### src/rtl/bcd_display_pkg.sv
`default_nettype none
// ============================================================================
// Module      : bcd_display_pkg
// Description : Shared constants and types for the five-digit BCD
//               seven-segment scanner: the digit count, active-low segment
//               patterns and the digit index type.
// Revision    : 1.0 - initial release
// ============================================================================
package bcd_display_pkg;

    localparam int NUM_DIGITS = 5;

    // Segment patterns are {g,f,e,d,c,b,a}, active-low.
    localparam logic [6:0] SEG_BLANK = 7'h7F;
    localparam logic [6:0] SEG_DASH  = 7'h3F;

    // Index 0..9 holds the pattern for that decimal digit.
    localparam logic [6:0] SEG_TABLE [10] = '{
        7'h40, 7'h79, 7'h24, 7'h30, 7'h19,
        7'h12, 7'h02, 7'h78, 7'h00, 7'h10
    };

    typedef logic [2:0] digit_idx_t;

endpackage : bcd_display_pkg
`default_nettype wire

### src/rtl/bcd_to_seg7.sv
`default_nettype none
// ============================================================================
// Module      : bcd_to_seg7
// Description : Combinational decoder from one BCD nibble to active-low
//               seven-segment pattern. Nibbles A-F show a dash; blank forces
//               every segment dark.
// Ports       : nibble - BCD digit to decode
//               blank  - 1 = force all segments off
//               seg    - {g,f,e,d,c,b,a}, active-low
// Revision    : 1.0 - initial release
// ============================================================================
module bcd_to_seg7
    import bcd_display_pkg::*;
(
    input  logic [3:0] nibble,
    input  logic       blank,
    output logic [6:0] seg
);

    always_comb begin
        seg = SEG_BLANK;
        if (blank) begin
            seg = SEG_BLANK;
        end else if (nibble <= 4'd9) begin
            seg = SEG_TABLE[nibble];
        end else begin
            seg = SEG_DASH;
        end
    end

endmodule : bcd_to_seg7
`default_nettype wire

### src/rtl/bcd_display_scanner.sv
`default_nettype none
// ============================================================================
// Module      : bcd_display_scanner
// Description : Latches a five-digit packed BCD value and scans it onto a
//               common-anode multiplexed seven-segment display, one digit per
//               REFRESH_DIV clocks, with optional leading-zero blanking.
// Ports       : clk      - system clock, rising edge
//               rst      - synchronous active-high reset
//               load     - capture bcd_in at this edge
//               bcd_in   - packed BCD, [3:0] = units
//               blank_lz - 1 = blank leading zeros
//               an       - anode enables, active-low one-hot, an[0] = units
//               seg      - {g,f,e,d,c,b,a}, active-low
// Revision    : 1.0 - initial release
// ============================================================================
module bcd_display_scanner
    import bcd_display_pkg::*;
#(
    parameter int REFRESH_DIV = 50000
)
(
    input  logic        clk,
    input  logic        rst,
    input  logic        load,
    input  logic [19:0] bcd_in,
    input  logic        blank_lz,
    output logic [4:0]  an,
    output logic [6:0]  seg
);

    // A one-cycle refresh still needs a one-bit counter to keep widths legal.
    localparam int                 c_pre_w   = (REFRESH_DIV > 1) ? $clog2(REFRESH_DIV) : 1;
    localparam logic [c_pre_w-1:0] c_pre_max = c_pre_w'(REFRESH_DIV - 1);
    localparam digit_idx_t         c_idx_max = digit_idx_t'(NUM_DIGITS - 1);

    logic [c_pre_w-1:0]      r_prescaler;
    digit_idx_t              r_idx;
    logic [4*NUM_DIGITS-1:0] r_disp;
    logic [4:0]              r_an;
    logic [6:0]              r_seg;

    logic                    w_tick;
    logic [3:0]              w_nibble;
    logic [NUM_DIGITS-1:0]   w_zero_up;
    logic                    w_blank;
    logic [4:0]              w_an;
    logic [6:0]              w_seg;

    assign w_tick = (r_prescaler == c_pre_max);

    // w_zero_up[i] is set when digit i and every digit above it are zero.
    always_comb begin
        logic v_acc;
        v_acc     = 1'b1;
        w_zero_up = '0;
        for (int i = NUM_DIGITS - 1; i >= 0; i--) begin
            v_acc        = v_acc & (r_disp[4*i +: 4] == 4'd0);
            w_zero_up[i] = v_acc;
        end
    end

    always_comb begin
        w_nibble = r_disp[3:0];
        case (r_idx)
            3'd0:    w_nibble = r_disp[3:0];
            3'd1:    w_nibble = r_disp[7:4];
            3'd2:    w_nibble = r_disp[11:8];
            3'd3:    w_nibble = r_disp[15:12];
            default: w_nibble = r_disp[19:16];
        endcase
    end

    // The units digit is never blanked so a zero value still reads "0".
    assign w_blank = blank_lz && (r_idx != 3'd0) && w_zero_up[r_idx];
    assign w_an    = ~(5'b00001 << r_idx);

    bcd_to_seg7 u_dec (
        .nibble (w_nibble),
        .blank  (w_blank),
        .seg    (w_seg)
    );

    always_ff @(posedge clk) begin
        if (rst) begin
            r_prescaler <= '0;
            r_idx       <= '0;
            r_disp      <= '0;
            r_an        <= 5'b11111;
            r_seg       <= SEG_BLANK;
        end else begin
            if (load) begin
                r_disp <= bcd_in;
            end

            if (w_tick) begin
                r_prescaler <= '0;
                r_idx       <= (r_idx == c_idx_max) ? 3'd0 : r_idx + 3'd1;
            end else begin
                r_prescaler <= r_prescaler + 1'b1;
            end

            // Outputs reflect the idx/disp values held before this edge.
            r_an  <= w_an;
            r_seg <= w_seg;
        end
    end

    assign an  = r_an;
    assign seg = r_seg;

endmodule : bcd_display_scanner
`default_nettype wire
### config.mk
export PLATFORM = ihp-sg13g2
export DESIGN_NAME = bcd_display_scanner
export DESIGN_NICKNAME = d
export VERILOG_FILES = /design/src/rtl/bcd_display_pkg.sv /design/src/rtl/bcd_to_seg7.sv /design/src/rtl/bcd_display_scanner.sv
export SDC_FILE = /design/constraint.sdc
export NUM_CORES = 1
export LEC_CHECK = 0
export BUFFER_PORTS_ARGS = -buffer_cell sg13g2_buf_2
export CORE_UTILIZATION = 45
export DETAILED_ROUTE_END_ITERATION = 16
export GPL_TIMING_DRIVEN = 1
export PLACE_DENSITY = 0.71
export SLEW_MARGIN = 0
export SYNTH_ARGS = -nofsm -noshare
export SYNTH_HDL_FRONTEND = slang
export SYNTH_SLANG_ARGS = --single-unit
### constraint.sdc
create_clock -name clk -period 2.7 [get_ports clk]
set_clock_uncertainty 0.2 [all_clocks]
set_input_delay 0.27 -clock clk [delete_from_list [all_inputs] [get_ports clk]]
set_output_delay 0.27 -clock clk [all_outputs]
set_load 0.02 [all_outputs]
==> results of run 1 <==
## layout make-up
type	instances	area, µm²
fillers	566	4350
flip-flops and latches	51	2500
multi-input cells	205	1930
repair buffers	65	626
tie cells	51	370
clock buffers	9	131
clock inverters	5	27.2
inverters	3	16.3
## cell families (layout without fill, tap and decap cells)
kind of cell,count (synthesis),in the layout,synth area share
and+or+nand+nor,148,148,0.277
xor gates and xnor gates,16,16,0.0498
DFF,51,51,0.536
AOI/OAI and AO/OA,39,39,0.0759
buffers and inverters,18,82,0.0475
muxes,2,2,0.0121
other,1,51,0.00156
## power groups by stage
| stage | clock [mW] | sequential (mW) | combinational (mW) |
|---|---|---|---|
| after floorplan | 0 | 1.06 | 0.0586 |
| after global placement | 0 | 1.06 | 0.0901 |
| after detailed placement | 0 | 1.06 | 0.0921 |
| after CTS | 0.303 | 1.05 | 0.0957 |
| after global routing | 0.332 | 1.05 | 0.114 |
| final | 0.286 | 1.05 | 0.102 |
## cells in the mapped netlist
cell	instances
mux4_1	1
nor2b_2	1
tiehi	1
and3_1	1
nor4_2	2
nor3_1	5
nand2_1	42
a21oi_1	27
xnor2_1	8
nand3_1	14
nand2b_1	34
nor2_1	25
or3_1	1
xor2_1	8
nor2b_1	3
nand2b_2	1
or2_1	3
o21ai_1	12
buf_4	2
dfrbpq_1	51
and2_1	3
buf_1	8
inv_1	3
buf_8	5
nor4_1	4
nor2_2	2
nand4_1	5
nand3b_1	1
mux2_1	1
or4_1	1
## registers in the layout, indices dropped and copies added, names as in the netlist
signal,flops
seg,7
r_disp,20
an,5
r_idx,3
r_prescaler,16
## cell usage in the layout, fill, tap and decap left out, types with 10 or more instances in the layout
master         synthesis  routed
o21ai_1               12      12
nand3_1               14      14
buf_1                  8      20
nand2b_1              34      34
nor2_1                25      25
dfrbpq_1              51      51
buf_2                  0      35
dlygate4sd3_1          0      10
tiehi                  1      51
nand2_1               42      42
a21oi_1               27      27
## path summary, 6_finish.rpt
check	to	slack [ns]
max	r_prescaler[15]	1.05
min	r_disp[13]	0.01
max reg2reg	r_prescaler[15]	1.05
min reg2reg	r_disp[0]	0.11
## worst max-delay path: cells and delay by family (launching register included)
family                 cells  cell delay (ns)
flip-flops                 1             0.24
buffers and inverters      2             0.31
AND/OR/NAND/NOR            5             0.78
## per-layer routing
metal | routed length [µm] | up-vias | track usage
Metal2 | 4320 | 820 | 0.156
Metal3 | 2820 | 20 | 0.0799
Metal5 | 1 | - | 0
Metal4 | 95 | 2 | 0
Metal1 | - | 1125 | -
## per-stage QoR
step           hold slack, ns  std cells
2_1_floorplan          0.0782        325
3_3_place_gp           0.0989        365
3_5_place_dp           0.0997        365
4_1_cts              0.000833        383
5_1_grt               0.00273        389
6_report               0.0133        389
==> results.sh, run 1 <==
export IMPL_synthCells=275
export IMPL_syn_area_per_cell_um2=16.9
export IMPL_status="finished clean"
export IMPL_design_core_area_um2=9950
export IMPL_worst_slack_ns=1.05
export IMPL_place_ws_ns=1.06
export IMPL_wirelength_mm=7.24
export IMPL_area_growth_pct=20.2
export IMPL_finalPower_mw=1.44
export IMPL_critPathMaxFanout=6
export IMPL_cp_common_cell="buf_1"
export IMPL_first_global_vias=2008
export IMPL_n_antenna_cell=0
export IMPL_tritoncts="done"
export IMPL_yosysTopAreaCell="dfrbpq_1"
export IMPL_io_buffers=35
export IMPL_synth_top_area_frac=0.536
export IMPL_final_net_count=410
export IMPL_start_util=0.468
export IMPL_grt_overflow_total=0
export IMPL_cp_arrival_ns=1.56
export IMPL_r2r_start="r_prescaler[0]"
export IMPL_clk_latency_ns=0.23
export IMPL_drc=0
export IMPL_num_rows=26
export IMPL_p_sw_mw=0.222
export IMPL_path_cells="nand3_1 > nor2_2 > nand4_1 > nand2b_2 > buf_1 > buf_1 > nor2_1"
export IMPL_fp_dieArea_um2=18700
export IMPL_cts_repair_resized=0
export IMPL_vias=1967
export IMPL_detail_route_wl_per_cell_um=18.6
export IMPL_rsz0062_at_grt="no"
export IMPL_drtAntennaViolNets=0
export IMPL_synth_area_um2=4660
export IMPL_cts_made_buffers=9
export IMPL_end_kind="flip-flop"
export IMPL_viasPerCell=5.06
export IMPL_crit_path_start="r_prescaler[0]"
export IMPL_ys_seq_area_frac=0.536
export IMPL_cp_slowest_cell="nand4_1"
export IMPL_hold_viol_final=0
export IMPL_seqPwrFrac=0.730
export IMPL_power_frac_comb=0.071
export IMPL_clk_pin_slew_ns=0.05
export IMPL_grt_pass1_wl_mm=11.9
export IMPL_dr_first_iter_drc_count=106
export IMPL_maxCapViolations=0
export IMPL_worstHoldPathCells=3
export IMPL_drt_first_pass_iters=5
export IMPL_internal_power_mw=1.21
export IMPL_die_h_um=137
export IMPL_worstHoldPathType="input pin to flip-flop"
export IMPL_tightest_slew_ns=0.353
export IMPL_tns_ns=0
export IMPL_gp_congestion=0.477
export IMPL_dpl_cell_area_um2=5280
export IMPL_post_dp_hpwl_mm=5.59
export IMPL_switching_share=0.155
export IMPL_r2r_cells=7
export IMPL_grt_max_degree=9
export IMPL_setup_viol=0
export IMPL_ir_drop_uv=2620
export IMPL_fanout_violations=0
export IMPL_fin_crit_sh=0.611
export IMPL_cts_root_buf="buf_4"
export IMPL_final_cell_area_um2=5600
export IMPL_slew_headroom=0.859
export IMPL_die_w_um=137
export IMPL_drv_slew=0
export IMPL_p_clk_frac=0.199
export IMPL_cts_max_path_buffers=2
export IMPL_io_pins=36
export IMPL_min_from="bcd_in[13]"
export IMPL_clock_sinks=51
export IMPL_nWellTaps=0
export IMPL_worstPathRequired_ns=2.61
export IMPL_hold_buffers=4
export IMPL_fmax_ghz=0.606
export IMPL_critPathMaxStageDelay_ns=0.34
export IMPL_p_leak_nw=291
export IMPL_drive_above_1_share=0.129
export IMPL_grt_usage=0.0567
export IMPL_crit_path_start_kind="flip-flop"
export IMPL_fin_crit_ns=1.65
export IMPL_h_tree_depth=3
export IMPL_synth_area_top_cells="dfrbpq_1, nand2b_1, nand2_1"
export IMPL_ys_warn_count=1
export IMPL_crit_type="flip-flop to flip-flop"
export IMPL_fin_util=0.563
export IMPL_synth_cell_type_count=30
export IMPL_powerDensity_nw_per_um2=256
export IMPL_ys_seq_elements=51
export IMPL_cts_setup_buffers=0
export IMPL_antenna_found_initial=0
(Power assumes the default switching activity.)
==> run 2: changes to the inputs <==
--- a/config.mk
+++ b/config.mk
@@ -9,7 +9,7 @@
 export CORE_UTILIZATION = 45
 export DETAILED_ROUTE_END_ITERATION = 16
 export GPL_TIMING_DRIVEN = 1
-export PLACE_DENSITY = 0.71
+export PLACE_DENSITY = 0.74
 export SLEW_MARGIN = 0
 export SYNTH_ARGS = -nofsm -noshare
 export SYNTH_HDL_FRONTEND = slang
==> constraint.sdc (replaced) <==
create_clock -name clk -period 1.5 [get_ports clk]
set_clock_uncertainty 0.2 [all_clocks]
set_input_delay 0.15 -clock clk [delete_from_list [all_inputs] [get_ports clk]]
set_output_delay 0.15 -clock clk [all_outputs]
set_load 0.02 [all_outputs]
==> results.sh, run 2 (synthesis results as in run 1) <==
export IMPL_status="finished clean"
export IMPL_hold_viol_final=0
export IMPL_maxCapViolations=0
export IMPL_final_cell_area_um2=5860
export IMPL_drt_first_pass_iters=4
export IMPL_die_w_um=137
export IMPL_first_global_vias=2211
export IMPL_rsz0062_at_grt="no"
export IMPL_hold_end="r_disp[5]"
export IMPL_n_fill_cell=533
export IMPL_top_layer="Metal4"
export IMPL_start_util=0.468
export IMPL_final_cell_count_no_fill=408
export IMPL_setup_viol=0
export IMPL_grt_max_degree=9
export IMPL_crit_type="flip-flop to flip-flop"
export IMPL_powerDensity_nw_per_um2=446
export IMPL_fp_dieArea_um2=18700
export IMPL_die_h_um=137
export IMPL_dpl_cell_area_um2=5300
export IMPL_worstHoldPathCells=4
export IMPL_r2r_cells=7
export IMPL_r2r_start="r_idx[1]"
export IMPL_cts_made_buffers=9
export IMPL_power_frac_comb=0.078
export IMPL_fmax_ghz=0.726
export IMPL_drtAntennaViolNets=0
export IMPL_p_sw_mw=0.410
export IMPL_wl_metal2_mm=4.11
export IMPL_switching_share=0.157
export IMPL_regMostFlops="r_disp"
export IMPL_seqPwrFrac=0.721
export IMPL_design_core_area_um2=9950
export IMPL_largest_reg_flops=20
export IMPL_drv_slew=0
export IMPL_place_ws_ns=0.0958
export IMPL_worst_slack_ns=0.122
export IMPL_p_leak_nw=284
export IMPL_drc=0
export IMPL_cts_root_buf="buf_4"
export IMPL_wirelength_mm=7.51
export IMPL_clock_sinks=51
export IMPL_dr_wl_metal3_mm=3.27
export IMPL_antenna_found_initial=0
export IMPL_dr_first_iter_drc_count=167
export IMPL_area_growth_pct=25.8
export IMPL_end_kind="flip-flop"
export IMPL_p_clk_frac=0.200
export IMPL_tightest_slew_ns=0.188
export IMPL_vias=2096
export IMPL_timing_hold_ws_ns=0.0232
export IMPL_cts_max_path_buffers=2
export IMPL_grt_overflow_total=0
export IMPL_io_buffers=35
export IMPL_r2r_slack_ns=0.12
export IMPL_grt_pass1_wl_mm=12.6
export IMPL_nWellTaps=0
export IMPL_grt_usage=0.0605
export IMPL_final_net_count=429
export IMPL_detail_route_wl_per_cell_um=18.4
export IMPL_drive_above_1_share=0.127
export IMPL_ir_drop_uv=4100
export IMPL_tns_ns=0
export IMPL_fin_crit_sh=0.918
export IMPL_critPathMaxFanout=8
export IMPL_h_tree_depth=3
export IMPL_tritoncts="done"
export IMPL_worstHoldPathType="input pin to flip-flop"
export IMPL_viasPerCell=5.14
export IMPL_n_antenna_cell=0
export IMPL_dr_wl_metal4_um=127
export IMPL_min_from="load"
export IMPL_multiInputGateArea_um2=1930
export IMPL_slew_headroom=0.925
export IMPL_post_dp_hpwl_mm=5.45
export IMPL_worstPathRequired_ns=1.41
export IMPL_clk_pin_slew_ns=0.05
export IMPL_timing_rr_end="seg[1]"
export IMPL_fanout_violations=0
export IMPL_crit_path_start_kind="flip-flop"
export IMPL_cp_arrival_ns=1.29
export IMPL_cts_repair_resized=0
export IMPL_fin_crit_ns=1.38
export IMPL_layout_common_cells="dfrbpq_1, tiehi, nand2_1"
export IMPL_clk_latency_ns=0.24
export IMPL_placed_cells=368
export IMPL_internal_power_mw=2.20
export IMPL_seq_area_um2=2500
export IMPL_num_rows=26
export IMPL_gp_congestion=0.490
export IMPL_io_pins=36
## run 2: changes by cell type in the layout (fill, tap and decap cells not counted), sizes merged
cell and delta:
buf +7, dlygate4sd3 +12
## run 2: metal layers
layer / up-vias / GRT usage
Metal1: 1163 / -
Metal2: 905 / 0.152
Metal3: 28 / 0.0964
Metal4: 0 / 0
Metal5: - / 0
## run 2: how the worst max path moves through the flow
stage                               from              end  slack, ns  depth (start not counted)
after CTS                       r_idx[1]           seg[1]       0.09                          7
after floorplan           r_prescaler[0]  r_prescaler[15]       0.24                          6
after global placement          r_idx[1]           seg[3]       0.15                          7
after detailed placement        r_idx[1]           seg[1]        0.1                          7
after global routing      r_prescaler[0]   r_prescaler[2]       0.01                          7
final                           r_idx[1]           seg[1]       0.12                          7
## run 2: final cells by class
| cell class | count | share of cell area |
|---|---|---|
| multi-input combinational | 205 | 0.330 |
| clock buffer | 9 | 0.0223 |
| inverter | 3 | 0.00278 |
| timing repair buffer | 84 | 0.151 |
| tie | 51 | 0.0631 |
| sequential | 51 | 0.426 |
| clock inverter | 5 | 0.00464 |
## run 2: through the flow
stage                     power (mW)   util
final                           2.61  0.589
after global placement          2.07  0.533
after detailed placement        2.07  0.533
after CTS                       2.63  0.585
after global routing            2.72  0.589
after floorplan                 2.02      -
## run 2: critical path, cell delays in order (launching register included)
cell and delay, ns:
dfrbpq_1 0.23, buf_1 0.13, nand2b_1 0.09, nand3_1 0.06, nand3_1 0.19, and2_1 0.16, or2_1 0.12, o21ai_1 0.08
## run 2: what timing repair did
action | 4_1_cts | 5_1_grt
hold buffers | 22 | 0
endpoints found under the hold margin | 32 | 0
setup endpoints to repair | 0 | 5
setup buffers | 0 | 4
## run 2: power by group through the flow
stage | registers, mW | clock network [mW] | logic [mW]
floorplan | 1.91 | 0 | 0.105
finish | 1.89 | 0.524 | 0.205
global placement | 1.91 | 0 | 0.159
CTS | 1.89 | 0.545 | 0.198
detailed placement | 1.91 | 0 | 0.163
global route | 1.89 | 0.607 | 0.228
==> run 3: changes to the inputs <==
--- a/config.mk
+++ b/config.mk
@@ -9,7 +9,7 @@
 export CORE_UTILIZATION = 45
 export DETAILED_ROUTE_END_ITERATION = 16
 export GPL_TIMING_DRIVEN = 1
-export PLACE_DENSITY = 0.74
+export PLACE_DENSITY = 0.71
 export SLEW_MARGIN = 0
 export SYNTH_ARGS = -nofsm -noshare
 export SYNTH_HDL_FRONTEND = slang
==> constraint.sdc (replaced) <==
create_clock -name clk -period 1.6 [get_ports clk]
set_clock_uncertainty 0.2 [all_clocks]
set_input_delay 0.16 -clock clk [delete_from_list [all_inputs] [get_ports clk]]
set_output_delay 0.16 -clock clk [all_outputs]
set_load 0.02 [all_outputs]
==> results.sh, run 3 (synthesis results as in run 1) <==
export IMPL_crit_type="flip-flop to flip-flop"
export IMPL_io_pins=36
export IMPL_rsz0062_at_grt="no"
export IMPL_cp_common_cell="nor2_1"
export IMPL_ir_drop_uv=3450
export IMPL_gp_congestion=0.479
export IMPL_tns_ns=0
export IMPL_status="finished clean"
export IMPL_worstHoldPathType="input pin to flip-flop"
export IMPL_cts_root_buf="buf_4"
export IMPL_path_cells="nand3_1 > nor2_2 > nand4_1 > buf_1 > nor2_1 > xnor2_1 > nor2_1"
export IMPL_cts_max_path_buffers=2
export IMPL_tightest_slew_ns=0.247
export IMPL_post_dp_hpwl_mm=5.78
export IMPL_cts_setup_buffers=0
export IMPL_drc=0
export IMPL_regMostFlops="r_disp"
export IMPL_design_core_area_um2=9950
export IMPL_cts_made_buffers=9
export IMPL_clk_pin_slew_ns=0.05
export IMPL_multiInputGateArea_um2=1930
export IMPL_clock_sinks=51
export IMPL_nWellTaps=0
export IMPL_fanout_violations=0
export IMPL_drive_above_1_share=0.123
export IMPL_worstHoldPathCells=4
export IMPL_critPathMaxStageDelay_ns=0.25
export IMPL_slew_headroom=0.901
export IMPL_r2r_start="r_prescaler[0]"
export IMPL_grt_overflow_total=0
export IMPL_dr_first_iter_drc_count=141
export IMPL_r2r_cells=7
export IMPL_first_global_vias=2114
export IMPL_layout_common_cells="dfrbpq_1, tiehi, nand2_1"
export IMPL_crit_path_start_kind="flip-flop"
export IMPL_h_tree_depth=3
export IMPL_area_growth_pct=25.2
export IMPL_vias=2085
export IMPL_cp_slowest_cell="nand4_1"
export IMPL_viasPerCell=5.15
export IMPL_drtAntennaViolNets=0
export IMPL_largest_reg_flops=20
export IMPL_timing_hold_ws_ns=0.0592
export IMPL_die_w_um=137
export IMPL_dr_wl_metal3_mm=2.91
export IMPL_worst_path_buf_inv=1
export IMPL_min_from="load"
export IMPL_num_rows=26
export IMPL_cts_repair_resized=0
export IMPL_worstPathRequired_ns=1.52
export IMPL_seq_area_um2=2500
export IMPL_end_kind="flip-flop"
export IMPL_cp_arrival_ns=1.36
export IMPL_setup_viol=0
export IMPL_dr_wl_metal4_um=188
export IMPL_wirelength_mm=7.79
export IMPL_timing_rr_end="r_idx[1]"
export IMPL_wl_metal2_mm=4.69
export IMPL_tritoncts="done"
export IMPL_powerDensity_nw_per_um2=421
export IMPL_grt_max_degree=9
export IMPL_n_fill_cell=537
export IMPL_p_leak_nw=287
export IMPL_n_antenna_cell=0
export IMPL_grt_pass1_wl_mm=12.6
export IMPL_detail_route_wl_per_cell_um=19.2
export IMPL_hold_buffers=23
export IMPL_r2r_slack_ns=0.16
export IMPL_fin_crit_sh=0.901
export IMPL_antenna_found_initial=0
export IMPL_start_util=0.468
export IMPL_clk_latency_ns=0.24
export IMPL_critPathMaxFanout=5
export IMPL_io_buffers=35
export IMPL_drt_first_pass_iters=4
export IMPL_hold_end="r_disp[7]"
export IMPL_fp_dieArea_um2=18700
export IMPL_grt_usage=0.0615
export IMPL_die_h_um=137
export IMPL_fin_crit_ns=1.44
export IMPL_hold_viol_final=0
export IMPL_maxCapViolations=0
export IMPL_drv_slew=0
export IMPL_final_net_count=426
export IMPL_fmax_ghz=0.694
export IMPL_cpLargestDelayFamily="simple AND/OR/NAND/NOR gates"
==> run 3: how the worst max path moves through the flow <==
stage / slack (ns) / cells past startpoint / startpoint / end
after global routing: 0.04 / 7 / r_prescaler[0] / r_idx[1]
after floorplan: 0.34 / 6 / r_prescaler[0] / r_prescaler[15]
final: 0.16 / 7 / r_prescaler[0] / r_idx[1]
after global placement: 0.22 / 7 / r_idx[1] / seg[0]
after detailed placement: 0.20 / 7 / r_prescaler[0] / r_idx[1]
after CTS: 0.18 / 7 / r_prescaler[0] / r_idx[1]
==> run 3: layer usage <==
metal | part of all wire | up-vias | GRT usage
Metal5 | 0 | - | 0
Metal4 | 0.024 | 0 | 0
Metal3 | 0.37 | 47 | 0.0834
Metal2 | 0.60 | 876 | 0.174
Metal1 | - | 1162 | -
==> run 3: layout make-up <==
cell class | count | share of cell area
multi-input cells | 205 | 0.331
inverters | 3 | 0.00280
flip-flops and latches | 51 | 0.428
tie cells | 51 | 0.0634
repair buffers | 81 | 0.147
clock buffers | 9 | 0.0224
clock inverters | 5 | 0.00466
==> run 3: tightest hold or removal path: cells and delay by family <==
family,cells,cell delay [ns]
AO/OA/AOI/OAI,1,0.05
buffers and inverters,2,0.20
AND/OR/NAND/NOR,1,0.05
==> run 3: through the flow <==
| stage | worst slack, ns | std cells | cell area, µm² | util | total power, mW |
|---|---|---|---|---|---|
| global placement | 0.216 | 368 | 5300 | 0.533 | 1.94 |
| floorplan | 0.340 | 325 | 5020 | - | 1.89 |
| finish | 0.159 | 405 | 5840 | 0.586 | 2.46 |
| detailed placement | 0.200 | 368 | 5300 | 0.533 | 1.94 |
| CTS | 0.178 | 405 | 5840 | 0.586 | 2.48 |
| global route | 0.0377 | 405 | 5840 | 0.586 | 2.55 |
==> run 3: power by group <==
part | total, mW | switching (mW) | internal [mW]
combinational | 0.190 | 0.0912 | 0.0989
sequential | 1.77 | 0.0200 | 1.75
clock | 0.499 | 0.282 | 0.217
